**src/rtl/vram_fetch_arbiter.sv**
```systemverilog
// Video memory arbiter: prefetches the next visible line into a double-buffered line buffer during
// horizontal blanking and interleaves CPU accesses under a fairness quota. Define VRAM_UNDERRUN_CNT_EN to add underrun_cnt.
module vram_fetch_arbiter #(
  parameter int H_DISPLAY = 800,
  parameter int V_DISPLAY = 600,
  parameter int V_LAST    = 666,
  parameter int WORDS     = 200,
  parameter int ADDR_W    = 18,
  parameter int DATA_W    = 16,
  parameter int FAIR      = 8
) (
  input  logic                   clk,
  input  logic                   rst_n,
  input  logic [10:0]            counterX,
  input  logic [9:0]             counterY,
  input  logic [ADDR_W-1:0]      fb_base,
  input  logic                   cpu_req,
  input  logic                   cpu_we,
  input  logic [ADDR_W-1:0]      cpu_addr,
  input  logic [DATA_W-1:0]      cpu_wdata,
  output logic                   cpu_ack,
  output logic [DATA_W-1:0]      cpu_rdata,
  output logic                   mem_req,
  output logic                   mem_we,
  output logic [ADDR_W-1:0]      mem_addr,
  output logic [DATA_W-1:0]      mem_wdata,
  input  logic                   mem_ack,
  input  logic [DATA_W-1:0]      mem_rdata,
  output logic                   lb_we,
  output logic [$clog2(WORDS):0] lb_addr,
  output logic [DATA_W-1:0]      lb_wdata,
  output logic                   lb_rd_bank,
  output logic                   underrun,
  input  logic                   underrun_clr
`ifdef VRAM_UNDERRUN_CNT_EN
  ,
  output logic [7:0]             underrun_cnt
`endif
);

  localparam int WI_W = $clog2(WORDS);
  localparam int FC_W = $clog2(FAIR + 1);

  typedef enum logic [1:0] {IDLE, FETCH, CPU} state_t;

  state_t            state;
  logic              fetch_pending;
  logic              fetch_done;
  logic              discard;
  logic [FC_W-1:0]   fair_cnt;
  logic [ADDR_W-1:0] line_addr;
  logic [WI_W-1:0]   word_idx;
  logic [9:0]        target_line;

  logic       trigger;
  logic [9:0] target;
  logic       target_vis;
  logic       disp_start;
  logic       late;
  logic       underrun_evt;
  logic       grant_fetch;
  logic       grant_cpu;

  assign trigger      = (counterX == 11'(H_DISPLAY));
  assign target       = (counterY == 10'(V_LAST)) ? 10'd0 : counterY + 10'd1;
  assign target_vis   = (target < 10'(V_DISPLAY));
  assign disp_start   = (counterX == 11'd0) && (counterY == target_line);
  assign late         = disp_start && fetch_pending;
  assign underrun_evt = late || (trigger && fetch_pending);
  assign grant_fetch  = fetch_pending && ((fair_cnt < FC_W'(FAIR)) || !cpu_req);
  // cpu_ack gating keeps a still-held request from being granted twice
  assign grant_cpu    = cpu_req && !cpu_ack && (!fetch_pending || (fair_cnt >= FC_W'(FAIR)));

  always_ff @(posedge clk or negedge rst_n) begin
    if (!rst_n) begin
      state         <= IDLE;
      fetch_pending <= 1'b0;
      fetch_done    <= 1'b0;
      discard       <= 1'b0;
      fair_cnt      <= '0;
      line_addr     <= '0;
      word_idx      <= '0;
      target_line   <= '0;
      cpu_ack       <= 1'b0;
      cpu_rdata     <= '0;
      mem_req       <= 1'b0;
      mem_we        <= 1'b0;
      mem_addr      <= '0;
      mem_wdata     <= '0;
      lb_we         <= 1'b0;
      lb_addr       <= '0;
      lb_wdata      <= '0;
      lb_rd_bank    <= 1'b1;
      underrun      <= 1'b0;
    end else begin
      lb_we   <= 1'b0;
      cpu_ack <= 1'b0;
      case (state)
        IDLE: begin
          // Line pointers move on trigger/display-start cycles, so no fetch is launched then
          if (grant_fetch && !trigger && !late) begin
            state     <= FETCH;
            mem_req   <= 1'b1;
            mem_we    <= 1'b0;
            mem_addr  <= line_addr + ADDR_W'(word_idx);
            mem_wdata <= '0;
          end else if (grant_cpu) begin
            state     <= CPU;
            mem_req   <= 1'b1;
            mem_we    <= cpu_we;
            mem_addr  <= cpu_addr;
            mem_wdata <= cpu_wdata;
          end
        end
        FETCH: begin
          if (mem_ack) begin
            state   <= IDLE;
            mem_req <= 1'b0;
            discard <= 1'b0;
            if (fair_cnt < FC_W'(FAIR)) fair_cnt <= fair_cnt + FC_W'(1);
            if (!discard) begin
              lb_we    <= !underrun_evt;
              lb_addr  <= {~lb_rd_bank, word_idx};
              lb_wdata <= mem_rdata;
              word_idx <= word_idx + WI_W'(1);
              if (word_idx == WI_W'(WORDS - 1)) begin
                fetch_pending <= 1'b0;
                fetch_done    <= 1'b1;
              end
            end
          end
        end
        CPU: begin
          if (mem_ack) begin
            state     <= IDLE;
            mem_req   <= 1'b0;
            cpu_ack   <= 1'b1;
            cpu_rdata <= mem_rdata;
            fair_cnt  <= '0;
          end
        end
        default: state <= IDLE;
      endcase

      if (disp_start && !fetch_pending && fetch_done) begin
        lb_rd_bank <= ~lb_rd_bank;
        fetch_done <= 1'b0;
      end

      // Abandoned line: an access still in flight completes but its data is thrown away
      if (underrun_evt) begin
        fetch_pending <= 1'b0;
        fetch_done    <= 1'b0;
        if (state == FETCH && !mem_ack) discard <= 1'b1;
      end

      if (trigger) begin
        line_addr <= (target == 10'd0) ? fb_base : line_addr + ADDR_W'(WORDS);
        if (target_vis) begin
          fetch_pending <= 1'b1;
          fetch_done    <= 1'b0;
          word_idx      <= '0;
          target_line   <= target;
        end
      end

      if (underrun_evt)      underrun <= 1'b1;
      else if (underrun_clr) underrun <= 1'b0;
    end
  end

`ifdef VRAM_UNDERRUN_CNT_EN
  always_ff @(posedge clk or negedge rst_n) begin
    if (!rst_n) begin
      underrun_cnt <= '0;
    end else if (underrun_evt) begin
      if (underrun_clr)                underrun_cnt <= 8'd1;
      else if (underrun_cnt != 8'hFF)  underrun_cnt <= underrun_cnt + 8'd1;
    end else if (underrun_clr) begin
      underrun_cnt <= '0;
    end
  end
`endif

endmodule

```
**config.mk**
```make
export PLATFORM = asap7
export DESIGN_NAME = vram_fetch_arbiter
export DESIGN_NICKNAME = d
export VERILOG_FILES = /design/src/rtl/vram_fetch_arbiter.sv
export SDC_FILE = /design/constraint.sdc
export NUM_CORES = 1
export LEC_CHECK = 0
export ABC_AREA = 1
export BUFFER_PORTS_ARGS = -buffer_cell BUFx2_ASAP7_75t_R
export CAP_MARGIN = 20
export CORE_MARGIN = 1
export CORE_UTILIZATION = 25
export CORNER = WC
export DETAILED_ROUTE_END_ITERATION = 8
export PLACE_DENSITY = 0.51
export SYNTH_ARGS = -nofsm -noshare
export SYNTH_HDL_FRONTEND = slang
export SYNTH_SLANG_ARGS = --single-unit
```
**constraint.sdc**
```tcl
# times in ps, capacitances in fF
create_clock -name clk -period 960 [get_ports clk]
set_clock_uncertainty 10 [all_clocks]
set_input_delay 240 -clock clk [delete_from_list [all_inputs] [get_ports clk]]
set_output_delay 240 -clock clk [all_outputs]
set_load 1 [all_outputs]
```
==> results of run 1 <==
[path summary, 6_finish.rpt]
check,start,endpoint,slack [ps],depth (start not counted)
worst max-delay path,counterY[4],mem_addr[2],284,11
worst min-delay path,underrun,underrun,74,1
worst max register to register,state[1],mem_addr[2],340,6
worst min register to register,underrun,underrun,74,1
max in group asynchronous,rst_n,target_line[0],598,2
min in group asynchronous,rst_n,mem_wdata[0],139,1
[power by group through the flow]
stage          Clock [mW]  Sequential (mW)  Combinational [mW]
6_report            0.172            0.134               0.107
3_5_place_dp            0            0.136               0.108
3_3_place_gp            0            0.136               0.108
5_1_grt             0.180            0.135               0.115
2_1_floorplan           0            0.133              0.0743
4_1_cts             0.175            0.134               0.109
[sequential cells by signal, summed over array words and instances (netlist names), 2 cells and up]
| signal | cells |
|---|---|
| fair_cnt | 4 |
| mem_wdata | 16 |
| lb_addr | 9 |
| cpu_rdata | 16 |
| state | 2 |
| lb_wdata | 16 |
| mem_addr | 18 |
| line_addr | 18 |
| word_idx | 8 |
| target_line | 10 |
[cells in the final DEF, fill, tap and decap left out, drive strengths merged, types with 2 or more instances in the layout]
cell type | synthesis | layout
BUF | 42 | 210
INV | 170 | 174
DFFASRHQN | 126 | 126
TIEHI | 1 | 126
NOR2 | 92 | 92
AO21 | 84 | 84
AND3 | 69 | 69
NAND2 | 67 | 67
OAI21 | 55 | 55
AOI21 | 44 | 44
XOR2 | 28 | 28
AND2 | 22 | 22
OA21 | 21 | 21
NAND3 | 19 | 19
XNOR2 | 18 | 18
OR3 | 7 | 7
AO22 | 7 | 7
AND4 | 4 | 4
OAI22 | 3 | 3
AND5 | 2 | 2
MAJ | 2 | 2
NOR3 | 2 | 2
[cells in the mapped netlist (2+ instances only)]
cell type / count / area (µm²)
INVx1_ASAP7_75t_R: 166 / 7.26
DFFASRHQNx1_ASAP7_75t_R: 126 / 47.8
NOR2x1_ASAP7_75t_R: 91 / 7.96
AO21x1_ASAP7_75t_R: 84 / 7.35
AND3x1_ASAP7_75t_R: 69 / 6.04
NAND2x1_ASAP7_75t_R: 63 / 5.51
OAI21x1_ASAP7_75t_R: 55 / 6.42
AOI21x1_ASAP7_75t_R: 44 / 5.13
BUFx2_ASAP7_75t_R: 31 / 2.26
XOR2x2_ASAP7_75t_R: 28 / 4.49
OA21x2_ASAP7_75t_R: 21 / 2.14
AND2x2_ASAP7_75t_R: 20 / 1.75
NAND3x1_ASAP7_75t_R: 18 / 2.89
XNOR2x2_ASAP7_75t_R: 15 / 2.41
AO22x1_ASAP7_75t_R: 7 / 0.919
BUFx6f_ASAP7_75t_R: 7 / 1.02
OR3x1_ASAP7_75t_R: 7 / 0.612
AND4x1_ASAP7_75t_R: 4 / 0.408
NAND2x2_ASAP7_75t_R: 4 / 0.583
BUFx3_ASAP7_75t_R: 3 / 0.262
INVx2_ASAP7_75t_R: 3 / 0.175
OAI22x1_ASAP7_75t_R: 3 / 0.437
XNOR2x1_ASAP7_75t_R: 3 / 0.525
AND2x4_ASAP7_75t_R: 2 / 0.292
AND5x1_ASAP7_75t_R: 2 / 0.233
MAJx2_ASAP7_75t_R: 2 / 0.262
[cell type report]
class,count,area share [%]
multi-input combinational,552,40.4
sequential,126,33.2
timing repair buffer,184,9.36
inverter,170,5.21
clock buffer,26,4.66
tie,126,3.83
tap,158,3.20
clock inverter,4,0.213
[critical path, cell delays in order]
cell and delay [ps]:
BUFx2_ASAP7_75t_R 43, XNOR2x1_ASAP7_75t_R 42, NOR2x1_ASAP7_75t_R 22, NAND2x1_ASAP7_75t_R 21, NOR2x1_ASAP7_75t_R 32, AOI21x1_ASAP7_75t_R 50
NAND3x1_ASAP7_75t_R 31, OAI21x1_ASAP7_75t_R 66, BUFx2_ASAP7_75t_R 112, NOR2x1_ASAP7_75t_R 42, AOI21x1_ASAP7_75t_R 24
[through the flow]
step           cells  power [mW]  instance area (µm²)
2_1_floorplan   1016       0.207                  123
3_3_place_gp    1316       0.244                  137
3_5_place_dp    1316       0.244                  137
4_1_cts         1346       0.418                  144
5_1_grt         1346       0.430                  144
6_report        1346       0.413                  144
[routing by layer]
| metal | global-route usage, % | vias up | wire length, µm |
|---|---|---|---|
| M5 | 1.71 | 0 | 94 |
| M4 | 2.14 | 88 | 211 |
| M2 | 14.9 | 4617 | 1210 |
| M7 | 0 | - | 0 |
| M3 | 11.8 | 377 | 1290 |
| M1 | - | 3256 | - |
| M6 | 0 | 0 | 0 |
[kinds of logic after synthesis]
family / after synthesis / share of synthesized area [%]
adder cells (fa/ha/maj): 3 / 0.398
AND/OR/NAND/NOR: 285 / 23.3
flip-flops: 126 / 40.7
AO/OA/AOI/OAI: 218 / 19.6
other: 1 / 0.0373
XOR/XNOR: 46 / 6.33
buffers and inverters: 212 / 9.65
==> impl_results.rst, run 1 <==
.. list-table::
   :header-rows: 1

   * - Metric
     - Value
   * - Internal portion of total power
     - 0.287 mW
   * - Count of TritonRoute iterations in the first routing pass
     - 3
   * - Leakage power
     - roughly 1500 nW
   * - Height of the die
     - roughly 24 µm
   * - Area taken by multi-input logic gates
     - between 50 and 60 µm²
   * - Maximum level of the CTS H-tree
     - 4
   * - Clock transition at path regs
     - roughly 17 ps
   * - Maximum clock rate
     - 1480 MHz
   * - Part of the total power dissipated in sequential elements
     - between 30% and 40%
   * - Distinct cells, synth
     - 39
   * - Core Region
     - approximately 460 µm²
   * - # Max-Cap Violations
     - 0
   * - CTS tree
     - built
   * - Number of DRC markers after the initial detailed-route iteration
     - around 110
   * - Crit path launch type
     - input port
   * - Remaining number of nets flagged by the antenna check after routing
     - 0
   * - Number of fill cells
     - between 2000 and 2500
   * - Antenna diodes
     - 0
   * - Final design utilization
     - between 30% and 40%
   * - Clock latency of the later-clocked register in the worst-skew pair
     - 114 ps
   * - Die Width
     - ~24 µm
   * - Yosys warnings
     - 1
   * - Wire length of the first global-routing pass
     - 4.35 mm
   * - Clock network fraction of design power
     - between 40% and 50%
   * - Worst slew margin
     - 17.0%
   * - Worst hold slack
     - about 74 ps
   * - Worst VDD drop
     - 1.90 mV
   * - Hold_buf cts
     - 0
   * - Final HPWL from detailed placement
     - between 2 and 2.5 mm
   * - Clock buffers created by TritonCTS
     - 17
   * - Power density over the cells
     - 2870 nW/µm²
   * - Cell at the root of the clock tree
     - BUFx8_ASAP7_75t_R
   * - Die Footprint
     - 560 µm²
   * - Final Cycle Share
     - 70.4%
   * - Most used DFF post-synth
     - DFFASRHQNx1_ASAP7_75t_R
   * - Proportion of synthesized flip-flops having asynchronous set or reset
     - 100%
   * - Comb pwr share
     - 26.0%
   * - Number of rows created at floorplan
     - 79
   * - Final total negative setup slack
     - 0 ps
   * - Gates resized, CTS repair
     - 0
   * - Number of port buffers
     - between 150 and 200
   * - I/O Pins
     - roughly 180
   * - Unrepaired setup endpoints after global routing
     - false
   * - Area growth from synthesis to layout
     - 22.8%
   * - Avg Vias per Cell
     - approximately 6.2
   * - Status
     - complete, no violations
   * - Post-detailed-route wirelength per cell
     - 2.08 µm
   * - Worst slew pin tran
     - about 270 ps
   * - Number of max-slew violations in the final report
     - 0
   * - Number of global-route vias before repair
     - 7933
   * - CP Capture Type
     - flip-flop
   * - Type of the worst setup path
     - in -> reg
   * - Total DRC errors in the routed layout
     - 0
   * - Drt total wl
     - around 2.8 mm
   * - Sequential element share of the synthesized area
     - just over 40%
   * - Mapped Cells
     - 891
   * - GRT Total Usage
     - under 10%
   * - Switching power of the nets
     - 0.124 mW
   * - FF+latch count, synth
     - about 130
   * - Worst endpoint required time
     - about 1000 ps
   * - Fraction of final layout cells with drive strength greater than 1
     - between 20% and 30%
   * - Post-synthesis instance area
     - between 100 and 150 µm²
   * - Min Tclk post-route
     - about 680 ps
   * - Global placement routability congestion
     - between 0.5 and 0.6
   * - Crit path arrival time
     - ~730 ps
   * - Post-synthesis average cell area
     - 0.132 µm²
   * - Pin count of the biggest net entering global routing
     - 59
   * - Number of clock sinks
     - between 100 and 150
   * - Area used by sequential logic in the layout
     - between 40 and 50 µm²
   * - Path class of the lowest-slack min-delay path
     - reg -> reg
   * - Minimum setup slack after placement
     - 175 ps
   * - Maximum fanout count along the critical path
     - 17
   * - Leftover overflow at the end of global routing
     - 0
   * - Final hold violation count
     - 0
   * - Post-route worst setup slack
     - roughly 280 ps
   * - Buffers from clock root to sink, at most
     - 2
   * - Starting density of the core
     - roughly a quarter
   * - Final setup violation count
     - 0
   * - Nets
     - 1273
   * - Sw frac
     - between 30% and 40%
   * - Routed vias
     - between 8000 and 9000
   * - Postcts setup bufs
     - 0
Note: power is estimated with default switching activity, not from simulation.
==> inputs of run 2 (changes only) <==
==> constraint.sdc (replaced) <==
# times in ps, capacitances in fF
create_clock -name clk -period 630 [get_ports clk]
set_clock_uncertainty 10 [all_clocks]
set_input_delay 157.5 -clock clk [delete_from_list [all_inputs] [get_ports clk]]
set_output_delay 157.5 -clock clk [all_outputs]
set_load 1 [all_outputs]
==> run 2 against run 1 <==
Effect of this change:
- register-to-register slack worse by 240 ps
- final cell count is 1.3% higher
- utilization increased by 0.35 points
- first-iteration DRC count up 18%
- sequential power up 51%
- critical endpoint is now mem_addr[14]
- combinational power is 56% higher
- sequential share of layout area shrank 0.37 points
- wire length fell by 0.21%
- clock power increased by 51%
==> impl_results.rst, run 2 (synthesis gave the netlist of run 1 again) <==
.. list-table::
   :header-rows: 1

   * - Metric
     - Value
   * - Status
     - complete, no violations
   * - CTS tree
     - built
   * - Antenna diodes
     - 0 (unchanged)
   * - Maximum level of the CTS H-tree
     - 4 (unchanged)
   * - Worst endpoint required time
     - 697 ps (-319 ps)
   * - Crit path top cell by count
     - NAND2x1_ASAP7_75t_R
   * - CP Capture Type
     - flip-flop
   * - Clock buffers created by TritonCTS
     - 17 (unchanged)
   * - Worst hold slack
     - 44.0 ps (-29.6 ps)
   * - Type of the worst setup path
     - reg -> reg
   * - Min Tclk post-route
     - around 530 ps
   * - Final hold violation count
     - 0 (unchanged)
   * - Slack of the worst reg-to-reg path
     - 99 ps (-241 ps)
   * - Clock transition at path regs
     - 18 ps (about the same)
   * - Buffers from clock root to sink, at most
     - 2 (unchanged)
   * - Worst VDD drop
     - 2.79 mV (+47%)
   * - Hold path start
     - underrun_clr
   * - Die Width
     - 23.7 µm (unchanged)
   * - Cell at the root of the clock tree
     - BUFx8_ASAP7_75t_R
   * - Total buffers and inverters traversed by the critical path
     - 2 (unchanged)
   * - Commonest non-fill, non-tap cells in the layout
     - BUFx2_ASAP7_75t_R, INVx1_ASAP7_75t_R, DFFASRHQNx1_ASAP7_75t_R, TIEHIx1_ASAP7_75t_R, NOR2x1_ASAP7_75t_R
   * - Routed vias
     - 8386 (+0.58%)
   * - # Max-Cap Violations
     - 0 (unchanged)
   * - Final HPWL from detailed placement
     - 2.23 mm (+1.5%)
   * - Sw frac
     - 31.3% (+1.3 points)
   * - CP max stage cell
     - DFFASRHQNx1_ASAP7_75t_R
   * - Most common cell after layout, fill and taps aside
     - BUFx2_ASAP7_75t_R
   * - Clock network fraction of design power
     - 41.3% (-0.3 points)
   * - Final setup violation count
     - 0 (unchanged)
   * - Die Footprint
     - 560 µm² (unchanged)
   * - Leakage power
     - 1550 nW (+2.0%)
   * - Leading registers by flop count
     - line_addr x18, mem_addr x18
   * - Part of the total power dissipated in sequential elements
     - 32.1% (-0.3 points)
   * - Drt total wl
     - 2.80 mm (-0.21%)
   * - Final design utilization
     - 31.6% (+0.35 points)
   * - Nets
     - 1289 (+1.3%)
   * - Core Region
     - 461 µm² (unchanged)
   * - Number of max-slew violations in the final report
     - 0 (unchanged)
   * - GRT Total Usage
     - 6.19% (about the same)
   * - R2r worst-path depth
     - 12 (+6)
   * - I/O Pins
     - 176 (unchanged)
   * - Post-detailed-route wirelength per cell
     - 2.05 µm (-1.5%)
   * - Final Cycle Share
     - a little over four fifths
   * - Comb pwr share
     - 26.6% (+0.6 points)
   * - Global placement routability congestion
     - 0.535 (+0.15%)
   * - Final instance count without filler cells
     - 1364 (+1.3%)
   * - Total DRC errors in the routed layout
     - 0 (unchanged)
   * - Leftover overflow at the end of global routing
     - 0 (unchanged)
   * - Worst slew pin tran
     - 234 ps (-32.0 ps)
   * - Avg Vias per Cell
     - 6.15 (-0.75%)
   * - R2r endpoint
     - mem_addr[14]
   * - Path class of the lowest-slack min-delay path
     - in -> reg
   * - Maximum clock rate
     - roughly 1900 MHz
   * - Number of DRC markers after the initial detailed-route iteration
     - 132 (+18%)
   * - Worst slew margin
     - 27.0% (+10 points)
   * - Cells along the critical path
     - NOR2x1 -> FAx1 -> INVx1 -> NAND2x1 -> AOI21x1 -> NAND2x1 -> NAND2x1 -> NAND3x1 -> INVx1 -> NAND2x1 -> AOI21x1 -> OAI21x1
   * - Crit. Startpoint
     - word_idx[0]
   * - Hold-critical path depth
     - 2 (+1)
   * - Number of global-route vias before repair
     - 7943 (+0.13%)
   * - Switching power of the nets
     - 0.197 mW (+58%)
   * - Internal portion of total power
     - 0.430 mW (+50%)
   * - Final total negative setup slack
     - 0 ps (unchanged)
   * - Remaining number of nets flagged by the antenna check after routing
     - 0 (unchanged)
   * - Number of rows created at floorplan
     - 79 (unchanged)
   * - Number of port buffers
     - 175 (unchanged)
   * - Crit path largest cell delay
     - 111 ps (about the same)
   * - Fraction of final layout cells with drive strength greater than 1
     - 27.6% (+1.1 points)
   * - Area growth from synthesis to layout
     - 24.2%
   * - Hold_buf cts
     - 0 (unchanged)
   * - Unrepaired setup endpoints after global routing
     - false
   * - Pin count of the biggest net entering global routing
     - 49 (-17%)
   * - Starting density of the core
     - 25.4% (unchanged)
   * - Worst reg2reg startpoint
     - word_idx[0]
   * - Top cell family by delay on the critical path
     - simple AND/OR/NAND/NOR gates
   * - Count of TritonRoute iterations in the first routing pass
     - 4 (+1)
   * - Gates resized, CTS repair
     - 0 (unchanged)
   * - Postcts setup bufs
     - 0 (unchanged)
   * - Hold worst-path end
     - underrun
   * - Clock latency of the later-clocked register in the worst-skew pair
     - 115 ps (+2 ps)
   * - Number of clock sinks
     - 126 (unchanged)
   * - Crit path arrival time
     - 598 ps (-134 ps)
   * - Post-Place Cells
     - 1332 (+1.2%)
   * - Wire length of the first global-routing pass
     - 4.34 mm (-0.18%)
   * - Maximum fanout count along the critical path
     - 4 (-13)
   * - Height of the die
     - 23.7 µm (unchanged)
   * - Power density over the cells
     - 4310 nW/µm² (+50%)
   * - Crit path launch type
     - flip-flop
-- run 2: cell types whose count changed in the layout (fill, tap and decap cells not counted), sizes merged --
cell / previous run / this run
BUF: 210 / 221
CKINVDC: 0 / 1
INV: 174 / 180
-- run 2: worst max path at each step --
stage,endpoint,slack (ps),cells after the start
floorplan,mem_addr[15],85,11
global placement,mem_addr[9],26,11
detailed placement,mem_addr[10],22,10
CTS,mem_addr[14],92,12
global route,mem_addr[14],69,12
finish,mem_addr[14],99,12
-- run 2: power by group through the flow --
stage                     Combinational (mW)  Clock [mW]  Sequential [mW]
after floorplan                        0.113           0            0.202
after global placement                 0.169           0            0.204
after detailed placement               0.169           0            0.205
after CTS                              0.170       0.264            0.202
after global routing                   0.179       0.272            0.203
final                                  0.167       0.259            0.202
-- run 2: routing by layer --
layer  vias to the layer above  track usage, %  wire length (µm)
M7                           -               0                 0
M6                           0               0                 0
M5                           2            2.13               111
M4                          94            2.20               212
M3                         340            11.6              1270
M2                        4662            14.6              1210
M1                        3288               -                 -
-- run 2: final cells by class --
class | count | area, µm²
tie | 126 | 5.51
fill | 2197 | 315
inverter | 170 | 7.51
timing repair buffer | 200 | 14.9
clock inverter | 11 | 1.18
multi-input combinational | 552 | 58.1
clock buffer | 21 | 6.04
sequential | 126 | 47.8
tap | 158 | 4.61
-- run 2: stage by stage --
stage / power (mW) / setup WS, ps / cell area [µm²]
6_report: 0.628 / 99.3 / 146
5_1_grt: 0.655 / 69.5 / 146
4_1_cts: 0.636 / 91.6 / 146
3_5_place_dp: 0.374 / 21.8 / 138
3_3_place_gp: 0.373 / 25.9 / 138
2_1_floorplan: 0.315 / 84.6 / 123
==> inputs of run 3 (changes only) <==
--- a/config.mk
+++ b/config.mk
@@ -12,7 +12,7 @@
 export CORE_UTILIZATION = 25
 export CORNER = WC
 export DETAILED_ROUTE_END_ITERATION = 8
-export PLACE_DENSITY = 0.51
+export PLACE_DENSITY = 0.53
 export SYNTH_ARGS = -nofsm -noshare
 export SYNTH_HDL_FRONTEND = slang
 export SYNTH_SLANG_ARGS = --single-unit
==> constraint.sdc (replaced) <==
# times in ps, capacitances in fF
create_clock -name clk -period 470 [get_ports clk]
set_clock_uncertainty 10 [all_clocks]
set_input_delay 117.5 -clock clk [delete_from_list [all_inputs] [get_ports clk]]
set_output_delay 117.5 -clock clk [all_outputs]
set_load 1 [all_outputs]
==> run 3 against run 2 <==
Effect of this change:
- the flow now finishes with violations (negative setup slack)
- via count rose by 5.3%
- flip-flop and latch count did not move
- clock power rose by 36%
- critical path type unchanged
- global-route usage rose by 0.19 points
- sequential share of layout area fell by 2.9 points
- fmax rose by 8.5%
- critical path depth fell by 1
- combinational power rose by 53%
- largest power group unchanged
- register-to-register slack got worse by 120 ps
- critical endpoint is now mem_addr[10]
- first-iteration DRC count rose by 3.8%
- worst setup slack got worse by 120 ps
==> impl_results.rst, run 3 (synthesis gave the netlist of run 1 again) <==
.. list-table::
   :header-rows: 1

   * - Metric
     - Value
   * - Core Region
     - 461 µm² (unchanged)
   * - M4 routed wirelength
     - 216 µm (+1.9%)
   * - Path class of the lowest-slack min-delay path
     - in -> async
   * - Status
     - finished, violations left
   * - Top layer in use
     - M5
   * - Post-route worst setup slack
     - -19.3 ps (-119 ps)
   * - Number of global-route vias before repair
     - 8486 (+6.8%)
   * - Type of the worst setup path
     - reg -> reg
   * - Total buffers and inverters traversed by the critical path
     - 2 (unchanged)
   * - Number of port buffers
     - 175 (unchanged)
   * - Fraction of final layout cells with drive strength greater than 1
     - 37.4% (+9.8 points)
   * - Worst reg2reg startpoint
     - target_line[8]
   * - Power density over the cells
     - 5470 nW/µm² (+27%)
   * - Maximum level of the CTS H-tree
     - 4 (unchanged)
   * - Most common cell after layout, fill and taps aside
     - BUFx2_ASAP7_75t_R
   * - M2 routed wirelength after detailed routing
     - 1.19 mm (-1.1%)
   * - Antenna diodes
     - 0 (unchanged)
   * - # Max-Cap Violations
     - 0 (unchanged)
   * - Total DRC errors in the routed layout
     - 0 (unchanged)
   * - Global placement routability congestion
     - 0.559 (+4.4%)
   * - Routed vias
     - 8827 (+5.3%)
   * - Worst slew margin
     - 45.9% (+19 points)
   * - Min Tclk post-route
     - 489 ps (-41.4 ps)
   * - Crit path largest cell delay
     - 106 ps (-6 ps)
   * - Final HPWL from detailed placement
     - 2.30 mm (+3.5%)
   * - Pin count of the biggest net entering global routing
     - 49 (unchanged)
   * - CP Capture Type
     - flip-flop
   * - Commonest non-fill, non-tap cells in the layout
     - BUFx2_ASAP7_75t_R, INVx1_ASAP7_75t_R, DFFASRHQNx1_ASAP7_75t_R, TIEHIx1_ASAP7_75t_R, AO21x1_ASAP7_75t_R
   * - Crit path launch type
     - flip-flop
   * - Number of DRC markers after the initial detailed-route iteration
     - 137 (+3.8%)
   * - Final Cycle Share
     - 104% (+20 points)
   * - Final instance count without filler cells
     - 1495 (+9.6%)
   * - Die Footprint
     - 560 µm² (unchanged)
   * - Avg Vias per Cell
     - 5.90 (-4.0%)
   * - Starting density of the core
     - 25.4% (unchanged)
   * - Final hold violation count
     - 0 (unchanged)
   * - Die Width
     - 23.7 µm (unchanged)
   * - Maximum clock rate
     - 2040 MHz (+8.5%)
   * - Nets
     - 1421 (+10%)
   * - Crit path top cell by count
     - NOR2x1_ASAP7_75t_R
   * - Final setup violation count
     - 40 (+40)
   * - Top cell family by delay on the critical path
     - simple AND/OR/NAND/NOR gates
   * - Wire length of the first global-routing pass
     - 4.48 mm (+3.3%)
   * - Clock transition at path regs
     - 18 ps (about the same)
   * - Number of rows created at floorplan
     - 79 (unchanged)
   * - Crit path arrival time
     - 557 ps (-41 ps)
   * - CP max stage cell
     - DFFASRHQNx1_ASAP7_75t_R
   * - Violations in the final reports
     - negative setup slack
   * - Worst hold slack
     - 12.5 ps (-31.5 ps)
   * - Buffers from clock root to sink, at most
     - 2 (unchanged)
   * - Worst VDD drop
     - 3.61 mV (+30%)
   * - Clock latency of the later-clocked register in the worst-skew pair
     - 114 ps (about the same)
   * - Post-Place Cells
     - 1443 (+8.3%)
   * - Minimum setup slack after placement
     - -76.7 ps (-98.5 ps)
   * - Maximum fanout count along the critical path
     - 13 (+9)
   * - Unrepaired setup endpoints after global routing
     - true
   * - Worst endpoint required time
     - 537 ps (-160 ps)
   * - Clock buffers created by TritonCTS
     - 17 (unchanged)
   * - Drt total wl
     - 2.90 mm (+3.5%)
   * - Crit. Startpoint
     - target_line[8]
   * - Worst slew pin tran
     - 173 ps (-60.6 ps)
   * - CTS tree
     - built
   * - Height of the die
     - 23.7 µm (unchanged)
   * - Leakage power
     - 1890 nW (+22%)
   * - Leftover overflow at the end of global routing
     - 0 (unchanged)
   * - M3 routed wirelength
     - 1.38 mm (+8.7%)
   * - I/O Pins
     - 176 (unchanged)
   * - Number of clock sinks
     - 126 (unchanged)
   * - Leading registers by flop count
     - line_addr x18, mem_addr x18
   * - Cells along the critical path
     - XNOR2x2 -> NOR2x1 -> NAND2x1 -> NOR2x1 -> AOI21x1 -> NAND3x1 -> BUFx5 -> BUFx6f -> NOR2x1 -> NOR2x1 -> OAI21x1
   * - Number of max-slew violations in the final report
     - 0 (unchanged)
   * - Count of TritonRoute iterations in the first routing pass
     - 4 (unchanged)
   * - GRT Total Usage
     - 6.38% (+0.19 points)
   * - Overall power of the completed layout
     - 0.875 mW (+39%)
   * - Cell at the root of the clock tree
     - BUFx8_ASAP7_75t_R
   * - Area growth from synthesis to layout
     - 36.4%
   * - Post-detailed-route wirelength per cell
     - 1.94 µm (-5.6%)
   * - Final design utilization
     - 34.7% (+3.1 points)
   * - Remaining number of nets flagged by the antenna check after routing
     - 0 (unchanged)
[run 3: final timing paths]
check	end	slack [ps]	cells past startpoint
hold / removal	mem_wdata[12]	12	1
min in group clk	mem_addr[8]	27	3
setup reg to reg	mem_addr[10]	-19	11
max in group asynchronous	word_idx[4]	284	2
setup / recovery	mem_addr[10]	-19	11
hold reg to reg	underrun	71	1
[run 3: final cells by class]
cell class | instances | area (µm²)
Fill cell | 2311 | 301
Multi-Input combinational cell | 552 | 60.0
Sequential cell | 126 | 47.8
Timing Repair Buffer | 332 | 27.0
Inverter | 170 | 7.68
Clock buffer | 24 | 6.49
Tie cell | 126 | 5.51
Tap cell | 158 | 4.61
Clock inverter | 7 | 0.802
[run 3: per-stage QoR]
| step | setup TNS, ps | cell area [µm²] |
|---|---|---|
| 2_1_floorplan | -790 | 124 |
| 3_3_place_gp | -3126 | 148 |
| 3_5_place_dp | -3402 | 148 |
| 4_1_cts | -810 | 158 |
| 5_1_grt | -1370 | 160 |
| 6_report | -496 | 160 |
[run 3: what timing repair did]
action | in CTS | in global routing
endpoints found under the hold margin | 0 | 1
hold buffers | 0 | 1
setup buffers | 10 | 8
cloned | 4 | 0
endpoints found under the setup margin | 39 | 47
pin swaps | 19 | 16
resized for setup | 29 | 28
[run 3: metal layers]
metal,vias to the layer above,GRT usage (%)
M7,-,0
M5,0,2.06
M4,101,2.13
M3,355,12.7
M2,4821,14.4
M6,0,0
M1,3550,-
[run 3: power breakdown]
part | switching, mW | internal, mW
clock | 0.118 | 0.233
combinational | 0.135 | 0.119
sequential | 0.0140 | 0.254
